`config.mk`:
```
export PLATFORM = ihp-sg13g2
export DESIGN_NAME = adc_spi_responder
export DESIGN_NICKNAME = d
export VERILOG_FILES = /design/src/rtl/adc_spi_pkg.sv /design/src/rtl/adc_sample_select.sv /design/src/rtl/adc_spi_responder.sv
export SDC_FILE = /design/constraint.sdc
export NUM_CORES = 1
export LEC_CHECK = 0
export BUFFER_PORTS_ARGS = -buffer_cell sg13g2_buf_1
export CAP_MARGIN = 20
export CORE_MARGIN = 30
export CORE_UTILIZATION = 65
export CTS_BUF_LIST = sg13g2_buf_16
export CTS_CLUSTER_DIAMETER = 120
export DETAILED_ROUTE_END_ITERATION = 10
export PLACE_DENSITY = 0.86
export SYNTH_ARGS = -nofsm -noshare
export SYNTH_HDL_FRONTEND = slang
export SYNTH_SLANG_ARGS = --single-unit
```
`constraint.sdc`:
```
create_clock -name sck -period 4.7 [get_ports sck]
set_clock_uncertainty 0.2 [all_clocks]
set_input_delay 0.235 -clock sck [delete_from_list [all_inputs] [get_ports sck]]
set_output_delay 0.235 -clock sck [all_outputs]
set_load 0.1 [all_outputs]
```
`src/rtl/adc_spi_pkg.sv`:
```
// Shared definitions for the ADC SPI responder and the sampling master FSM.
// Build option: ADC_SPI_LSBF_EN adds the LSB-first reply tail (LSB state).
package adc_spi_pkg;

  localparam int ADC_BITS  = 12;
  localparam int CMD_BITS  = 4;   // start, sgl, odd, msbf
  localparam int NULL_BITS = 1;   // null bit ahead of the data field
  localparam int CNT_W     = 4;

  // Counter value on the last bit of the MSB-first and LSB-first fields.
  localparam logic [CNT_W-1:0] DATA_LAST = 4'd11;
  localparam logic [CNT_W-1:0] LSB_LAST  = 4'd10;

  typedef enum logic [2:0] {
    IDLE = 3'd0,
    SGL  = 3'd1,
    ODD  = 3'd2,
    MSBF = 3'd3,
    NUL  = 3'd4,
    DATA = 3'd5,
`ifdef ADC_SPI_LSBF_EN
    LSB  = 3'd6,
`endif
    DONE = 3'd7
  } state_t;

  // a - b on a 13-bit intermediate; a negative result clamps to zero.
  function automatic logic [ADC_BITS-1:0] sat_sub(input logic [ADC_BITS-1:0] a,
                                                  input logic [ADC_BITS-1:0] b);
    logic [ADC_BITS:0] diff;
    diff = {1'b0, a} - {1'b0, b};
    if (diff[ADC_BITS]) begin
      sat_sub = {ADC_BITS{1'b0}};
    end else begin
      sat_sub = diff[ADC_BITS-1:0];
    end
  endfunction

endpackage

```
`src/rtl/adc_sample_select.sv`:
```
// Channel mux and saturating differential subtractor that form the reply word.
module adc_sample_select
  import adc_spi_pkg::*;
(
  input  logic                sgl,
  input  logic                odd,
  input  logic [ADC_BITS-1:0] ch0_data,
  input  logic [ADC_BITS-1:0] ch1_data,
  output logic [ADC_BITS-1:0] word
);

  // Single-ended picks a channel; differential subtracts in the odd-selected direction.
  always_comb begin
    word = {ADC_BITS{1'b0}};
    if (sgl) begin
      if (odd) begin
        word = ch1_data;
      end else begin
        word = ch0_data;
      end
    end else begin
      if (odd) begin
        word = sat_sub(ch1_data, ch0_data);
      end else begin
        word = sat_sub(ch0_data, ch1_data);
      end
    end
  end

endmodule

```
`src/rtl/adc_spi_responder.sv`:
```
// SPI ADC responder: decodes start/sgl/odd/msbf, then replies null bit + 12-bit word.
// Build option: ADC_SPI_LSBF_EN appends the LSB-first tail when msbf=0.
module adc_spi_responder
  import adc_spi_pkg::*;
(
  input  logic                sck,
  input  logic                reset,
  input  logic                cs_n,
  input  logic                sdi,
  input  logic [ADC_BITS-1:0] ch0_data,
  input  logic [ADC_BITS-1:0] ch1_data,
  output logic                sdo,
  output logic                sdo_oe,
  output logic                conv_done
);

  state_t              state_r;
  logic [CNT_W-1:0]    cnt_r;
  logic                sgl_r;
  logic [ADC_BITS-1:0] word_r;
  logic                sdo_r;
  logic                conv_done_r;
  logic [ADC_BITS-1:0] sel_word_s;
  logic [CNT_W-1:0]    data_idx_s;
  logic                clr_s;
`ifdef ADC_SPI_LSBF_EN
  logic                msbf_r;
  logic [CNT_W-1:0]    lsb_idx_s;
`endif

  // Deselect aborts a transaction exactly like reset does.
  assign clr_s     = reset | cs_n;
  assign sdo_oe    = ~cs_n;
  assign sdo       = sdo_r;
  assign conv_done = conv_done_r;

  // The odd bit is still on sdi during the ODD edge, so it feeds the mux directly.
  adc_sample_select u_sample_select (
    .sgl      (sgl_r),
    .odd      (sdi),
    .ch0_data (ch0_data),
    .ch1_data (ch1_data),
    .word     (sel_word_s)
  );

  // Bit index of the next MSB-first data bit (word[10] down to word[0]).
  always_comb begin
    data_idx_s = 4'd0;
    if (cnt_r < DATA_LAST) begin
      data_idx_s = DATA_LAST - 4'd1 - cnt_r;
    end else begin
      data_idx_s = 4'd0;
    end
  end

`ifdef ADC_SPI_LSBF_EN
  // Bit index of the next LSB-first tail bit (word[2] up to word[11]).
  always_comb begin
    lsb_idx_s = 4'd1;
    if (cnt_r < LSB_LAST) begin
      lsb_idx_s = cnt_r + 4'd2;
    end else begin
      lsb_idx_s = 4'd1;
    end
  end
`endif

  // Transaction FSM; every output bit is launched on the sck falling edge.
  always_ff @(negedge sck or posedge clr_s) begin
    if (clr_s) begin
      state_r     <= IDLE;
      cnt_r       <= 4'd0;
      sgl_r       <= 1'b0;
`ifdef ADC_SPI_LSBF_EN
      msbf_r      <= 1'b0;
`endif
      word_r      <= 12'h000;
      sdo_r       <= 1'b0;
      conv_done_r <= 1'b0;
    end else begin
      case (state_r)
        IDLE: begin
          sdo_r       <= 1'b0;
          conv_done_r <= 1'b0;
          if (sdi) begin
            state_r <= SGL;
          end else begin
            state_r <= IDLE;
          end
        end
        SGL: begin
          sgl_r   <= sdi;
          state_r <= ODD;
        end
        ODD: begin
          word_r  <= sel_word_s;
          state_r <= MSBF;
        end
        MSBF: begin
`ifdef ADC_SPI_LSBF_EN
          msbf_r  <= sdi;
`endif
          sdo_r   <= 1'b0;
          state_r <= NUL;
        end
        NUL: begin
          cnt_r   <= 4'd0;
          sdo_r   <= word_r[ADC_BITS-1];
          state_r <= DATA;
        end
        DATA: begin
          if (cnt_r == DATA_LAST) begin
            cnt_r <= 4'd0;
`ifdef ADC_SPI_LSBF_EN
            if (!msbf_r) begin
              sdo_r   <= word_r[1];
              state_r <= LSB;
            end else begin
              sdo_r       <= 1'b0;
              conv_done_r <= 1'b1;
              state_r     <= DONE;
            end
`else
            sdo_r       <= 1'b0;
            conv_done_r <= 1'b1;
            state_r     <= DONE;
`endif
          end else begin
            cnt_r <= cnt_r + 4'd1;
            sdo_r <= word_r[data_idx_s];
          end
        end
`ifdef ADC_SPI_LSBF_EN
        LSB: begin
          if (cnt_r == LSB_LAST) begin
            cnt_r       <= 4'd0;
            sdo_r       <= 1'b0;
            conv_done_r <= 1'b1;
            state_r     <= DONE;
          end else begin
            cnt_r <= cnt_r + 4'd1;
            sdo_r <= word_r[lsb_idx_s];
          end
        end
`endif
        DONE: begin
          sdo_r       <= 1'b0;
          conv_done_r <= 1'b0;
          state_r     <= IDLE;
        end
        default: begin
          cnt_r       <= 4'd0;
          sdo_r       <= 1'b0;
          conv_done_r <= 1'b0;
          state_r     <= IDLE;
        end
      endcase
    end
  end

endmodule

```
`ihp-sg13g2_excerpts/config.mk`:
```
# From ihp-sg13g2/config.mk (excerpt)
# A value set with ?= is a default, which the design's own settings replace.
export DONT_USE_CELLS += \
sg13g2_lgcp_1 \
sg13g2_sighold \
sg13g2_slgcp_1 \
sg13g2_dfrbp_2
export IO_PLACER_V ?= Metal2
export IO_PLACER_H ?= Metal3
export MIN_ROUTING_LAYER    ?= Metal2
export MAX_ROUTING_LAYER    ?= Metal5
```
`ihp-sg13g2_excerpts/tech.lef`:
```
# From ihp-sg13g2/lef/sg13g2_tech.lef (excerpt)
LAYER Metal2
  TYPE ROUTING ;
  DIRECTION VERTICAL ;
  PITCH 0.48 ;
  WIDTH 0.20 ;
END Metal2
LAYER Metal3
  TYPE ROUTING ;
  DIRECTION HORIZONTAL ;
  PITCH 0.42 ;
  WIDTH 0.20 ;
END Metal3
LAYER Metal4
  TYPE ROUTING ;
  DIRECTION VERTICAL ;
  PITCH 0.48 ;
  WIDTH 0.20 ;
END Metal4
LAYER Metal5
  TYPE ROUTING ;
  DIRECTION HORIZONTAL ;
  PITCH 0.42 ;
  WIDTH 0.20 ;
END Metal5
# From ihp-sg13g2/lef/sg13g2_stdcell.lef (excerpt)
SITE CoreSite
  CLASS CORE ;
  SIZE 0.48 BY 3.78 ;
END CoreSite
```
`ihp-sg13g2_excerpts/setRC.tcl`:
```
# From ihp-sg13g2/setRC.tcl (excerpt)
# Resistance in kohm and capacitance in pF, per um of wire. Final timing uses extracted values instead.
set_layer_rc -layer Metal2 -resistance 2.53519E-03 -capacitance 1.69121E-04
set_layer_rc -layer Metal3 -resistance 1.54329E-03 -capacitance 1.82832E-04
set_layer_rc -layer Metal4 -resistance 6.31424E-04 -capacitance 1.66454E-04
set_layer_rc -layer Metal5 -resistance 6.84051E-04 -capacitance 8.57431E-05
set_wire_rc -signal -resistance 2.07259E-03 -capacitance 1.73072E-04
set_wire_rc -clock -resistance 2.48603E-03 -capacitance 1.44812E-04
```
`ihp-sg13g2_excerpts/cells.lib`:
```
/* An excerpt, not the whole library; the values are those that the flow read. Cells: for some kinds
   of gate, the type with the most instances after synthesis (run 1). Other cells, attributes and
   tables are omitted. */
/* ihp-sg13g2/lib/sg13g2_stdcell_typ_1p20V_25C.lib */
library (sg13g2_stdcell_typ_1p20V_25C) {
  delay_model : table_lookup;
  capacitive_load_unit (1,pf);
  leakage_power_unit : "1pW";
  time_unit : "1ns";
  voltage_unit : "1V";
  nom_temperature : 25;
  nom_voltage : 1.2;
  operating_conditions (sg13g2_stdcell_typ_1p20V_25C) {
    process : 1;
    temperature : 25;
    voltage : 1.2;
  }
  cell (sg13g2_a21oi_1) {
    area : 9.072;
    cell_leakage_power : 114.477;
    pin (Y) {
      direction : "output";
      function : "!((A1*A2)+B1)";
      max_capacitance : 0.3;
    }
    pin (A1) {
      direction : "input";
      capacitance : 0.00301392;
      rise_capacitance : 0.00298592;
      fall_capacitance : 0.00304192;
    }
    pin (A2) {
      direction : "input";
      capacitance : 0.00304949;
      rise_capacitance : 0.00309582;
      fall_capacitance : 0.00300316;
    }
    pin (B1) {
      direction : "input";
      capacitance : 0.00287829;
      rise_capacitance : 0.0029488;
      fall_capacitance : 0.00280779;
    }
  }
  cell (sg13g2_nand2_1) {
    area : 7.2576;
    cell_leakage_power : 81.2456;
    pin (Y) {
      direction : "output";
      function : "!(A*B)";
      max_capacitance : 0.3;
    }
    pin (A) {
      direction : "input";
      capacitance : 0.00288593;
      rise_capacitance : 0.00292764;
      fall_capacitance : 0.00284422;
    }
    pin (B) {
      direction : "input";
      capacitance : 0.00297812;
      rise_capacitance : 0.00309603;
      fall_capacitance : 0.0028602;
    }
  }
  cell (sg13g2_nor2_1) {
    area : 7.2576;
    cell_leakage_power : 82.9235;
    pin (Y) {
      direction : "output";
      function : "!(A+B)";
      max_capacitance : 0.3;
    }
    pin (A) {
      direction : "input";
      capacitance : 0.00304068;
      rise_capacitance : 0.00301218;
      fall_capacitance : 0.00306918;
    }
    pin (B) {
      direction : "input";
      capacitance : 0.00291906;
      rise_capacitance : 0.00299277;
      fall_capacitance : 0.00284534;
    }
  }
  cell (sg13g2_o21ai_1) {
    area : 9.072;
    cell_leakage_power : 126.64;
    pin (Y) {
      direction : "output";
      function : "!((A1+A2)*B1)";
      max_capacitance : 0.3;
    }
    pin (A1) {
      direction : "input";
      capacitance : 0.00337155;
      rise_capacitance : 0.00346418;
      fall_capacitance : 0.00327892;
    }
    pin (A2) {
      direction : "input";
      capacitance : 0.0033406;
      rise_capacitance : 0.00352754;
      fall_capacitance : 0.00315366;
    }
    pin (B1) {
      direction : "input";
      capacitance : 0.00320963;
      rise_capacitance : 0.00329962;
      fall_capacitance : 0.00311964;
    }
  }
}
```
==> Use of the excerpt's cells after synthesis (run 1) <==
{ "synth_cell_usage": {"columns": ["lib_cell", "n", "area_um2"], "rows": [
  ["o21ai_1", 49, 444.5],
  ["nor2_1", 42, 304.8],
  ["nand2_1", 37, 268.5],
  ["a21oi_1", 35, 317.5],
  ["other types (31)", 250, 3590.0],
  ["total", 413, 4925.4]
]} }

==> results of run 1 <==
[worst max-delay path: cells and delay by family]
kind	cells	cell delay, ns
AO/OA/AOI/OAI	6	0.78
AND/OR/NAND/NOR	4	0.60
buffers and inverters	3	0.38
[state kept, by name (all words and copies together), names as in the netlist]
signal	flops
word_r	12
cnt_r	4
state_r	3
conv_done	1
sdo	1
sgl_r	1
[per-stage QoR]
stage	worst slack [ns]	area [um^2]
after detailed placement	0.0723	4970
after CTS	0.257	5320
after global placement	0.175	4970
final	0.206	5320
after floorplan	0.400	4930
after global routing	0.0986	5320
[synthesized netlist by cell type, drive strengths merged]
master / instances / area, um^2
nor2b: 14 / 142
nor4: 5 / 76.2
and2: 9 / 81.6
or3: 5 / 65.3
nand2b: 25 / 238
xor2: 10 / 145
a22oi: 19 / 206
xnor2: 4 / 58.1
nor3: 13 / 125
a21o: 14 / 178
nand3: 6 / 54.4
mux2: 8 / 145
nand2: 37 / 269
nor2: 43 / 316
o21ai: 49 / 445
a221oi: 17 / 247
a21oi: 38 / 361
nand3b: 2 / 25.4
inv: 34 / 187
dfrbpq: 22 / 1080
buf: 33 / 425
and4: 1 / 14.5
or2: 5 / 45.4
[kinds of logic (layout without fill, tap and decap cells)]
family          Yosys count  in the layout
mux                       8              8
compound gates          137            137
flops                    22             22
buf+inv                  67            126
simple gates            165            165
xor+xnor                 14             14
[cells in the final DEF, fill, tap and decap left out, drive strengths merged]
cell type  Yosys  layout
buf           33      69
inv           34      57
o21ai         49      49
nor2          43      43
a21oi         38      38
nand2         37      37
nand2b        25      25
dfrbpq        22      22
a22oi         19      19
a221oi        17      17
a21o          14      14
nor2b         14      14
nor3          13      13
xor2          10      10
and2           9       9
mux2           8       8
nand3          6       6
or2            5       5
or3            5       5
nor4           5       5
xnor2          4       4
nand3b         2       2
and4           1       1
[final cells by class]
type                    instances  area share (%)
flip-flops and latches         22            20.3
repair buffers                 64            8.77
clock inverters                24            2.46
inverters                      33            3.41
clock buffers                   5            4.26
multi-input cells             324            60.8
[worst max path at each step]
stage,start,to,cells past startpoint
5_1_grt,ch1_data[0],word_r[4],13
6_report,ch1_data[0],word_r[4],13
3_3_place_gp,ch0_data[2],word_r[4],12
4_1_cts,ch1_data[0],word_r[4],13
3_5_place_dp,ch1_data[0],word_r[4],13
2_1_floorplan,ch0_data[0],word_r[8],14
[layer usage]
metal	wire, um	up-vias	track usage [%]
Metal5	0	-	0
Metal4	657	0	0.208
Metal3	4270	136	9.36
Metal2	5630	1327	17.6
Metal1	-	1558	-
[power by group through the flow]
stage,Sequential [mW],Clock (mW),Combinational [mW]
6_report,0.401,0.258,0.415
3_5_place_dp,0.399,0.0208,0.399
2_1_floorplan,0.386,0.0208,0.329
4_1_cts,0.401,0.258,0.408
5_1_grt,0.407,0.272,0.453
3_3_place_gp,0.396,0.0208,0.387
==> metrics.txt, run 1 <==
worst path cell trace buf_1 > nor2b_2 > a221oi_1 > nand3_1 > a21oi_2 > a221oi_1 > nor4_2 > or3_2 > buf_2 > buf_1 > a21oi_1 > o21ai_1 > a21o_1; end-of-flow core utilization 74.0%; Clock Latency Late Sink 0.18 ns; Clk pin slew, worst setup/hold paths 0.03 ns; power density cells 202 nW/um^2; Required @ worst endpoint 2.21 ns; well tap count 0; worst reg2reg endpoint word_r[5]; multi-input logic area 3240 um^2; slowest CP cell nor4_2; largest net degree at the start of global routing 9; sequential share of the synthesized area 21.9%; chip height 147 um; vias per inst 6.40; TritonRoute pass-1 iters 4; clock tree from TritonCTS built; Critical Path End Type register; RSZ-0062 raised after global routing false; layout cell share with drive strength beyond 1 4.45%; initial antenna violation count 0; R2R depth 8; Crit Reg-Reg Startpoint state_r[1]; Post-Syn Area per Cell 11.9 um^2; register area 1080 um^2; Final Hold Viols 0; reg-to-reg slack, setup 3.13 ns; area grow syn2layout 7.99%; WS Path Type primary input to register; hold depth 2; first-pass GRT wire length 16900 um; cell count after synthesis 413; Avg WL per Cell 22.4 um; FF+latch count, synth 22; clk sinks 22; Peak VDD IR 2810 uV; final net count 500; Compound-Gate Fraction of Synth Area 29.2%; Initial DRC Count 266; internal power 0.687 mW; Post-CTS Resized 0; switching pwr 0.387 mW; switch share 36.0%; Slew Viols, Final 0; # diodes 0; GRT Util Overall 6.55%; row count 22; total power 1.07 mW; Die X 147 um; sequential power share 37.3%; Hold WS 0.101 ns; arrival time at the worst endpoint 2.00 ns; synth unique cells 35; via count 3021; H-tree depth 2; xor and xnor fraction of the mapped netlist area 4.13%; port bufs 30; Root Buffer buf_16; worst hold path type register to register; multiplexer share of the synthesized area 2.95%; # DRC 0; filler cell count 367; simple-gate share of the synthesized area 29.5%; Clk pwr share 24.0%; status finished, final reports clean; Hold Buf Count CTS 0; fin cells 472; largest family of logic cells by synthesized area simple AND/OR/NAND/NOR gates; hpwl dp 8350 um; max-fanout violation count 0; vias in the first global route 2784; worst-margin pin slew 0.426 ns; Longest Clk Path Bufs 2; Syn Std Cell Area 4930 um^2; Die ar. 21600 um^2; postcts setup bufs 0; Final setup viols 0; crit start category primary input; Lkg Pwr 144 nW; Hold Startpoint word_r[11]; GRT overflow 0; Synth warnings 1; Initial Util 68.6%; crit-path max cell delay 0.21 ns; setup_tns 0 ns; syn_nets 441; Hold Path End word_r[11]; remaining antenna violation count 0; Placed Instances 444; relative slew slack 83.0%; Core Area 7190 um^2; final wirelength 10600 um; max cap viols 0; Final Wtd Congestion 0.493; CP max FO 8; Comb pwr share 38.7%; # IOs 31; cts bufs inserted 5
No activity file was read; power rests on OpenSTA's default activity.
==> inputs of run 2 (changes only) <==
Settings changed: ABC_AREA set to 1, PLACE_DENSITY 0.86 to 0.87.
==> run 2 against run 1 <==
Wire length shrank 20%. Area after synthesis shrank 14%. Hold slack lost 0.0043 ns. Largest cell class unchanged.
==> metrics.txt, run 2 <==
ranking of synthesized cells by area dfrbpq_1 25%, nand2_1 15%, o21ai_1 9.8%; max cap viols 0; top-count cell post-synth nand2_1; Yosys top cell area share 25.3%; relative slew slack 82.9%; Initial Util 66.5%; largest net degree at the start of global routing 9; R2R depth 11; Final Hold Viols 0; WS Path Type primary input to register; final net count 488; crit start category primary input; clk sinks 22; Peak VDD IR 1580 uV; CP max FO 8; internal power 0.631 mW; TritonRoute pass-1 iters 4; via count 2625; Critical Path End Type register; sequential share of the synthesized area 25.3%; Clock Latency Late Sink 0.18 ns; most common cell after layout, fill and taps aside nand2_1; # IOs 31; Core Area 6400 um^2; hpwl dp 7050 um; top flop regs word_r: 12 flops, cnt_r: 4 flops, state_r: 3 flops; final wirelength 8390 um; vias per inst 5.71; Required @ worst endpoint 2.20 ns; synth unique cells 26; initial antenna violation count 0; switch share 34.6%; multiplexer share of the synthesized area 0%; Top reg by flops word_r; filler cell count 342; Clk pwr share 26.3%; register area 1080 um^2; fin cells 460; simple-gate share of the synthesized area 38.0%; Slew Viols, Final 0; Die X 141 um; Critical Path Source ch1_data[1]; top post-synthesis cells by count 88 x nand2_1, 56 x inv_1, 46 x o21ai_1, 37 x nor2_1, 36 x a21oi_1; Critical Path End word_r[9]; xor and xnor fraction of the mapped netlist area 6.14%; first-pass GRT wire length 13700 um; power density cells 200 nW/um^2; multi-input logic area 2750 um^2; Lkg Pwr 118 nW; cell count after synthesis 397; RSZ-0062 raised after global routing false; row count 21; largest family of logic cells by synthesized area simple AND/OR/NAND/NOR gates; Longest Clk Path Bufs 2; Root Buffer buf_16; vias in the first global route 2464; worst reg2reg endpoint sdo; area grow syn2layout 13.5%; Avg WL per Cell 18.2 um; postcts setup bufs 0; Comb pwr share 33.5%; setup_tns 0 ns; syn_nets 425; reg-to-reg slack, setup 3.21 ns; Die ar. 19900 um^2; Initial DRC Count 197; Synth area leader dfrbpq_1; arrival time at the worst endpoint 1.63 ns; Hold Buf Count CTS 0; Post-Syn Area per Cell 10.7 um^2; switching pwr 0.333 mW; port bufs 30; chip height 141 um; clock tree from TritonCTS built; remaining antenna violation count 0; Synth warnings 1; GRT overflow 0; FF+latch count, synth 22; worst hold path type register to register; GRT Util Overall 5.77%; well tap count 0; worst-margin pin slew 0.429 ns; # diodes 0; most frequent cells in the layout 88 x nand2_1, 79 x inv_1, 46 x o21ai_1; Syn Std Cell Area 4260 um^2; Post-CTS Resized 0; Final Wtd Congestion 0.489; Compound-Gate Fraction of Synth Area 20.5%; cts bufs inserted 5; layout cell share with drive strength beyond 1 7.83%; max-fanout violation count 0; Clk pin slew, worst setup/hold paths 0.02 ns; status finished, final reports clean; Post-synth top flop dfrbpq_1; Final setup viols 0; Placed Instances 432; max FFs per register 12; end-of-flow core utilization 75.5%; sequential power share 40.1%; # DRC 0; H-tree depth 2; Crit Reg-Reg Startpoint cnt_r[0]
## run 2: worst min-delay path by stage
| stage | from | to | slack (ns) | depth (start not counted) |
|---|---|---|---|---|
| 5_1_grt | conv_done | conv_done | 0.12 | 2 |
| 3_3_place_gp | conv_done | conv_done | 0.08 | 2 |
| 6_report | conv_done | conv_done | 0.1 | 2 |
| 4_1_cts | conv_done | conv_done | 0.1 | 2 |
| 2_1_floorplan | word_r[7] | word_r[7] | 0.07 | 2 |
| 3_5_place_dp | conv_done | conv_done | 0.1 | 2 |
## run 2: area by class of cell
type                       instances  share of cell area, %
inverter                          60                   7.02
multi-input combinational        307                   57.0
sequential                        22                   22.3
clock buffer                       5                   4.69
timing repair buffer              42                   6.31
clock inverter                    24                   2.70
## run 2: worst max-delay path, stage by stage
cell and delay [ns]:
buf_1 0.10, xnor2_1 0.23, nand2_2 0.10, nand2b_2 0.06, nand2_2 0.05, nand2_2 0.05
nand2_2 0.06, o21ai_1 0.15, and2_2 0.19, buf_1 0.14, nand3_1 0.10, nand2_1 0.06
nand2_2 0.05, a21oi_2 0.05
## run 2: per-layer routing
layer	GRT usage, %	vias up	wire (um)
Metal5	0	-	0
Metal4	0	0	323
Metal3	8.12	73	3210
Metal2	15.9	1141	4860
Metal1	-	1411	-
## run 2: stage by stage
step | setup WS [ns] | power (mW) | hold WS (ns) | area, um^2
3_3_place_gp | 0.499 | 0.715 | 0.0782 | 4480
2_1_floorplan | 0.800 | 0.658 | 0.0746 | 4260
4_1_cts | 0.599 | 0.966 | 0.0987 | 4830
5_1_grt | 0.448 | 1.03 | 0.125 | 4830
6_report | 0.569 | 0.964 | 0.0964 | 4830
3_5_place_dp | 0.426 | 0.726 | 0.0972 | 4480
## run 2: cells by family after synthesis
group	count (synthesis)
compound gates	92
flops	22
xor+xnor	18
simple gates	197
buf+inv	68
## run 2: power groups by stage
stage / registers [mW] / logic (mW) / clock network (mW)
after floorplan: 0.391 / 0.246 / 0.0208
after global placement: 0.385 / 0.310 / 0.0208
after detailed placement: 0.389 / 0.317 / 0.0208
after CTS: 0.388 / 0.322 / 0.256
after global routing: 0.395 / 0.364 / 0.268
final: 0.387 / 0.323 / 0.254
==> inputs of run 3 (changes only) <==
Settings changed: CORE_MARGIN 30 to unset, MAX_ROUTING_LAYER set to Metal4.
==> run 3 against run 2 <==
Non-clock buffer count unchanged. Sequential share of layout area did not move. Worst setup slack worse by 0.015 ns.
==> metrics.txt, run 3 (same netlist as run 2, synthesis figures left out) <==
status finished, final reports clean; largest net degree at the start of global routing 9; Required @ worst endpoint 2.20 ns; # IOs 31; RSZ-0062 raised after global routing false; via count 2564; hold depth 2; Post-CTS Resized 0; Core Area 6400 um^2; filler cell count 333; vias in the first global route 2574; max-fanout violation count 0; worst-margin pin slew 0.421 ns; Top reg by flops word_r; Clock Latency Late Sink 0.18 ns; Critical Path Source ch1_data[1]; GRT overflow 0; Initial Util 66.5%; Clk pin slew, worst setup/hold paths 0.02 ns; area grow syn2layout 13.5%; Hold Path End word_r[1]; Hold Startpoint word_r[1]; Peak VDD IR 1500 uV; H-tree depth 2; worst reg2reg endpoint sdo; Crit Reg-Reg Startpoint cnt_r[0]; Final setup viols 0; relative slew slack 83.2%; busiest grt layer Metal2; routing usage on Metal4 0.105%; Slew Viols, Final 0; fin worst setup slack 0.554 ns; power density cells 199 nW/um^2; crit-path max cell delay 0.22 ns; chip height 116 um; Placed Instances 432; # diodes 0; Final Hold Viols 0; worst path cell trace buf_1 > xnor2_1 > nand2_2 > nand2b_2 > nand2_2 > nand2_2 > nand2_2 > o21ai_1 > and2_2 > buf_1 > nand3_1 > nand2_1 > nand2_2 > a21oi_2; final net count 488; postcts setup bufs 0; port bufs 30; TritonRoute pass-1 iters 4; DP Worst Slack 0.422 ns; Lkg Pwr 121 nW; Metal3 Use GR 11.0%; # DRC 0; initial antenna violation count 0; hpwl dp 6630 um; register area 1080 um^2; row count 21; first-pass GRT wire length 13700 um; Initial DRC Count 150; most frequent cells in the layout 88 x nand2_1, 79 x inv_1, 46 x o21ai_1; Final Wtd Congestion 0.591; Longest Clk Path Bufs 2; clock tree from TritonCTS built; cell mode on critical path nand2_2; Die ar. 13400 um^2; Critical Path End Type register; reg-to-reg slack, setup 3.22 ns; arrival time at the worst endpoint 1.65 ns; max cap viols 0; most common cell after layout, fill and taps aside nand2_1; max FFs per register 12; well tap count 0; clk sinks 22; Metal2 Use GR 24.2%; Hold Buf Count CTS 0; fin cells 460; final wirelength 8000 um; R2R depth 11; top flop regs word_r: 12 flops, cnt_r: 4 flops, state_r: 3 flops; WS Path Type primary input to register; vias per inst 5.57; Avg WL per Cell 17.4 um; setup_tns 0 ns; Root Buffer buf_16; Die X 116 um; worst hold path type register to register; crit start category primary input; multi-input logic area 2750 um^2; layout cell share with drive strength beyond 1 7.83%; GRT Util Overall 11.7%; CP max FO 8; remaining antenna violation count 0; slowest CP cell xnor2_1; cts bufs inserted 5
## run 3: area by class of cell
class                      instances  share of cell area, %
clock buffer                       5                   4.69
timing repair buffer              42                   6.31
multi-input combinational        307                   57.0
clock inverter                    24                   2.70
sequential                        22                   22.3
inverter                          60                   7.02
## run 3: worst max-delay path by stage
stage | endpoint
floorplan | word_r[9]
global placement | word_r[9]
detailed placement | word_r[9]
CTS | word_r[9]
global route | word_r[9]
finish | word_r[9]
## run 3: worst max-delay path: cells and delay by family
kind,cells,cell delay (ns)
buf+inv,2,0.27
simple gates,9,0.71
xor+xnor,1,0.22
compound gates,2,0.20
## run 3: routing by layer
metal   vias to the layer above  wire length [um]
Metal1                     1409                 -
Metal2                     1085              4630
Metal3                       70              3040
Metal4                        0               325
Metal5                        -                 0
## run 3: report_power, final
part / total (mW) / internal [mW] / switching (mW)
sequential: 0.385 / 0.348 / 0.0370
combinational: 0.323 / 0.113 / 0.210
clock: 0.254 / 0.171 / 0.0833
total: 0.962 / 0.631 / 0.330
## run 3: metrics by stage
step	hold WS, ns	instance area, um^2	power [mW]	util, %
4_1_cts	0.107	4830	0.962	75.5
6_report	0.100	4830	0.962	75.5
5_1_grt	0.130	4830	1.03	75.5
2_1_floorplan	0.0746	4260	0.658	-
3_5_place_dp	0.0927	4480	0.723	70.0
3_3_place_gp	0.0786	4480	0.714	70.0
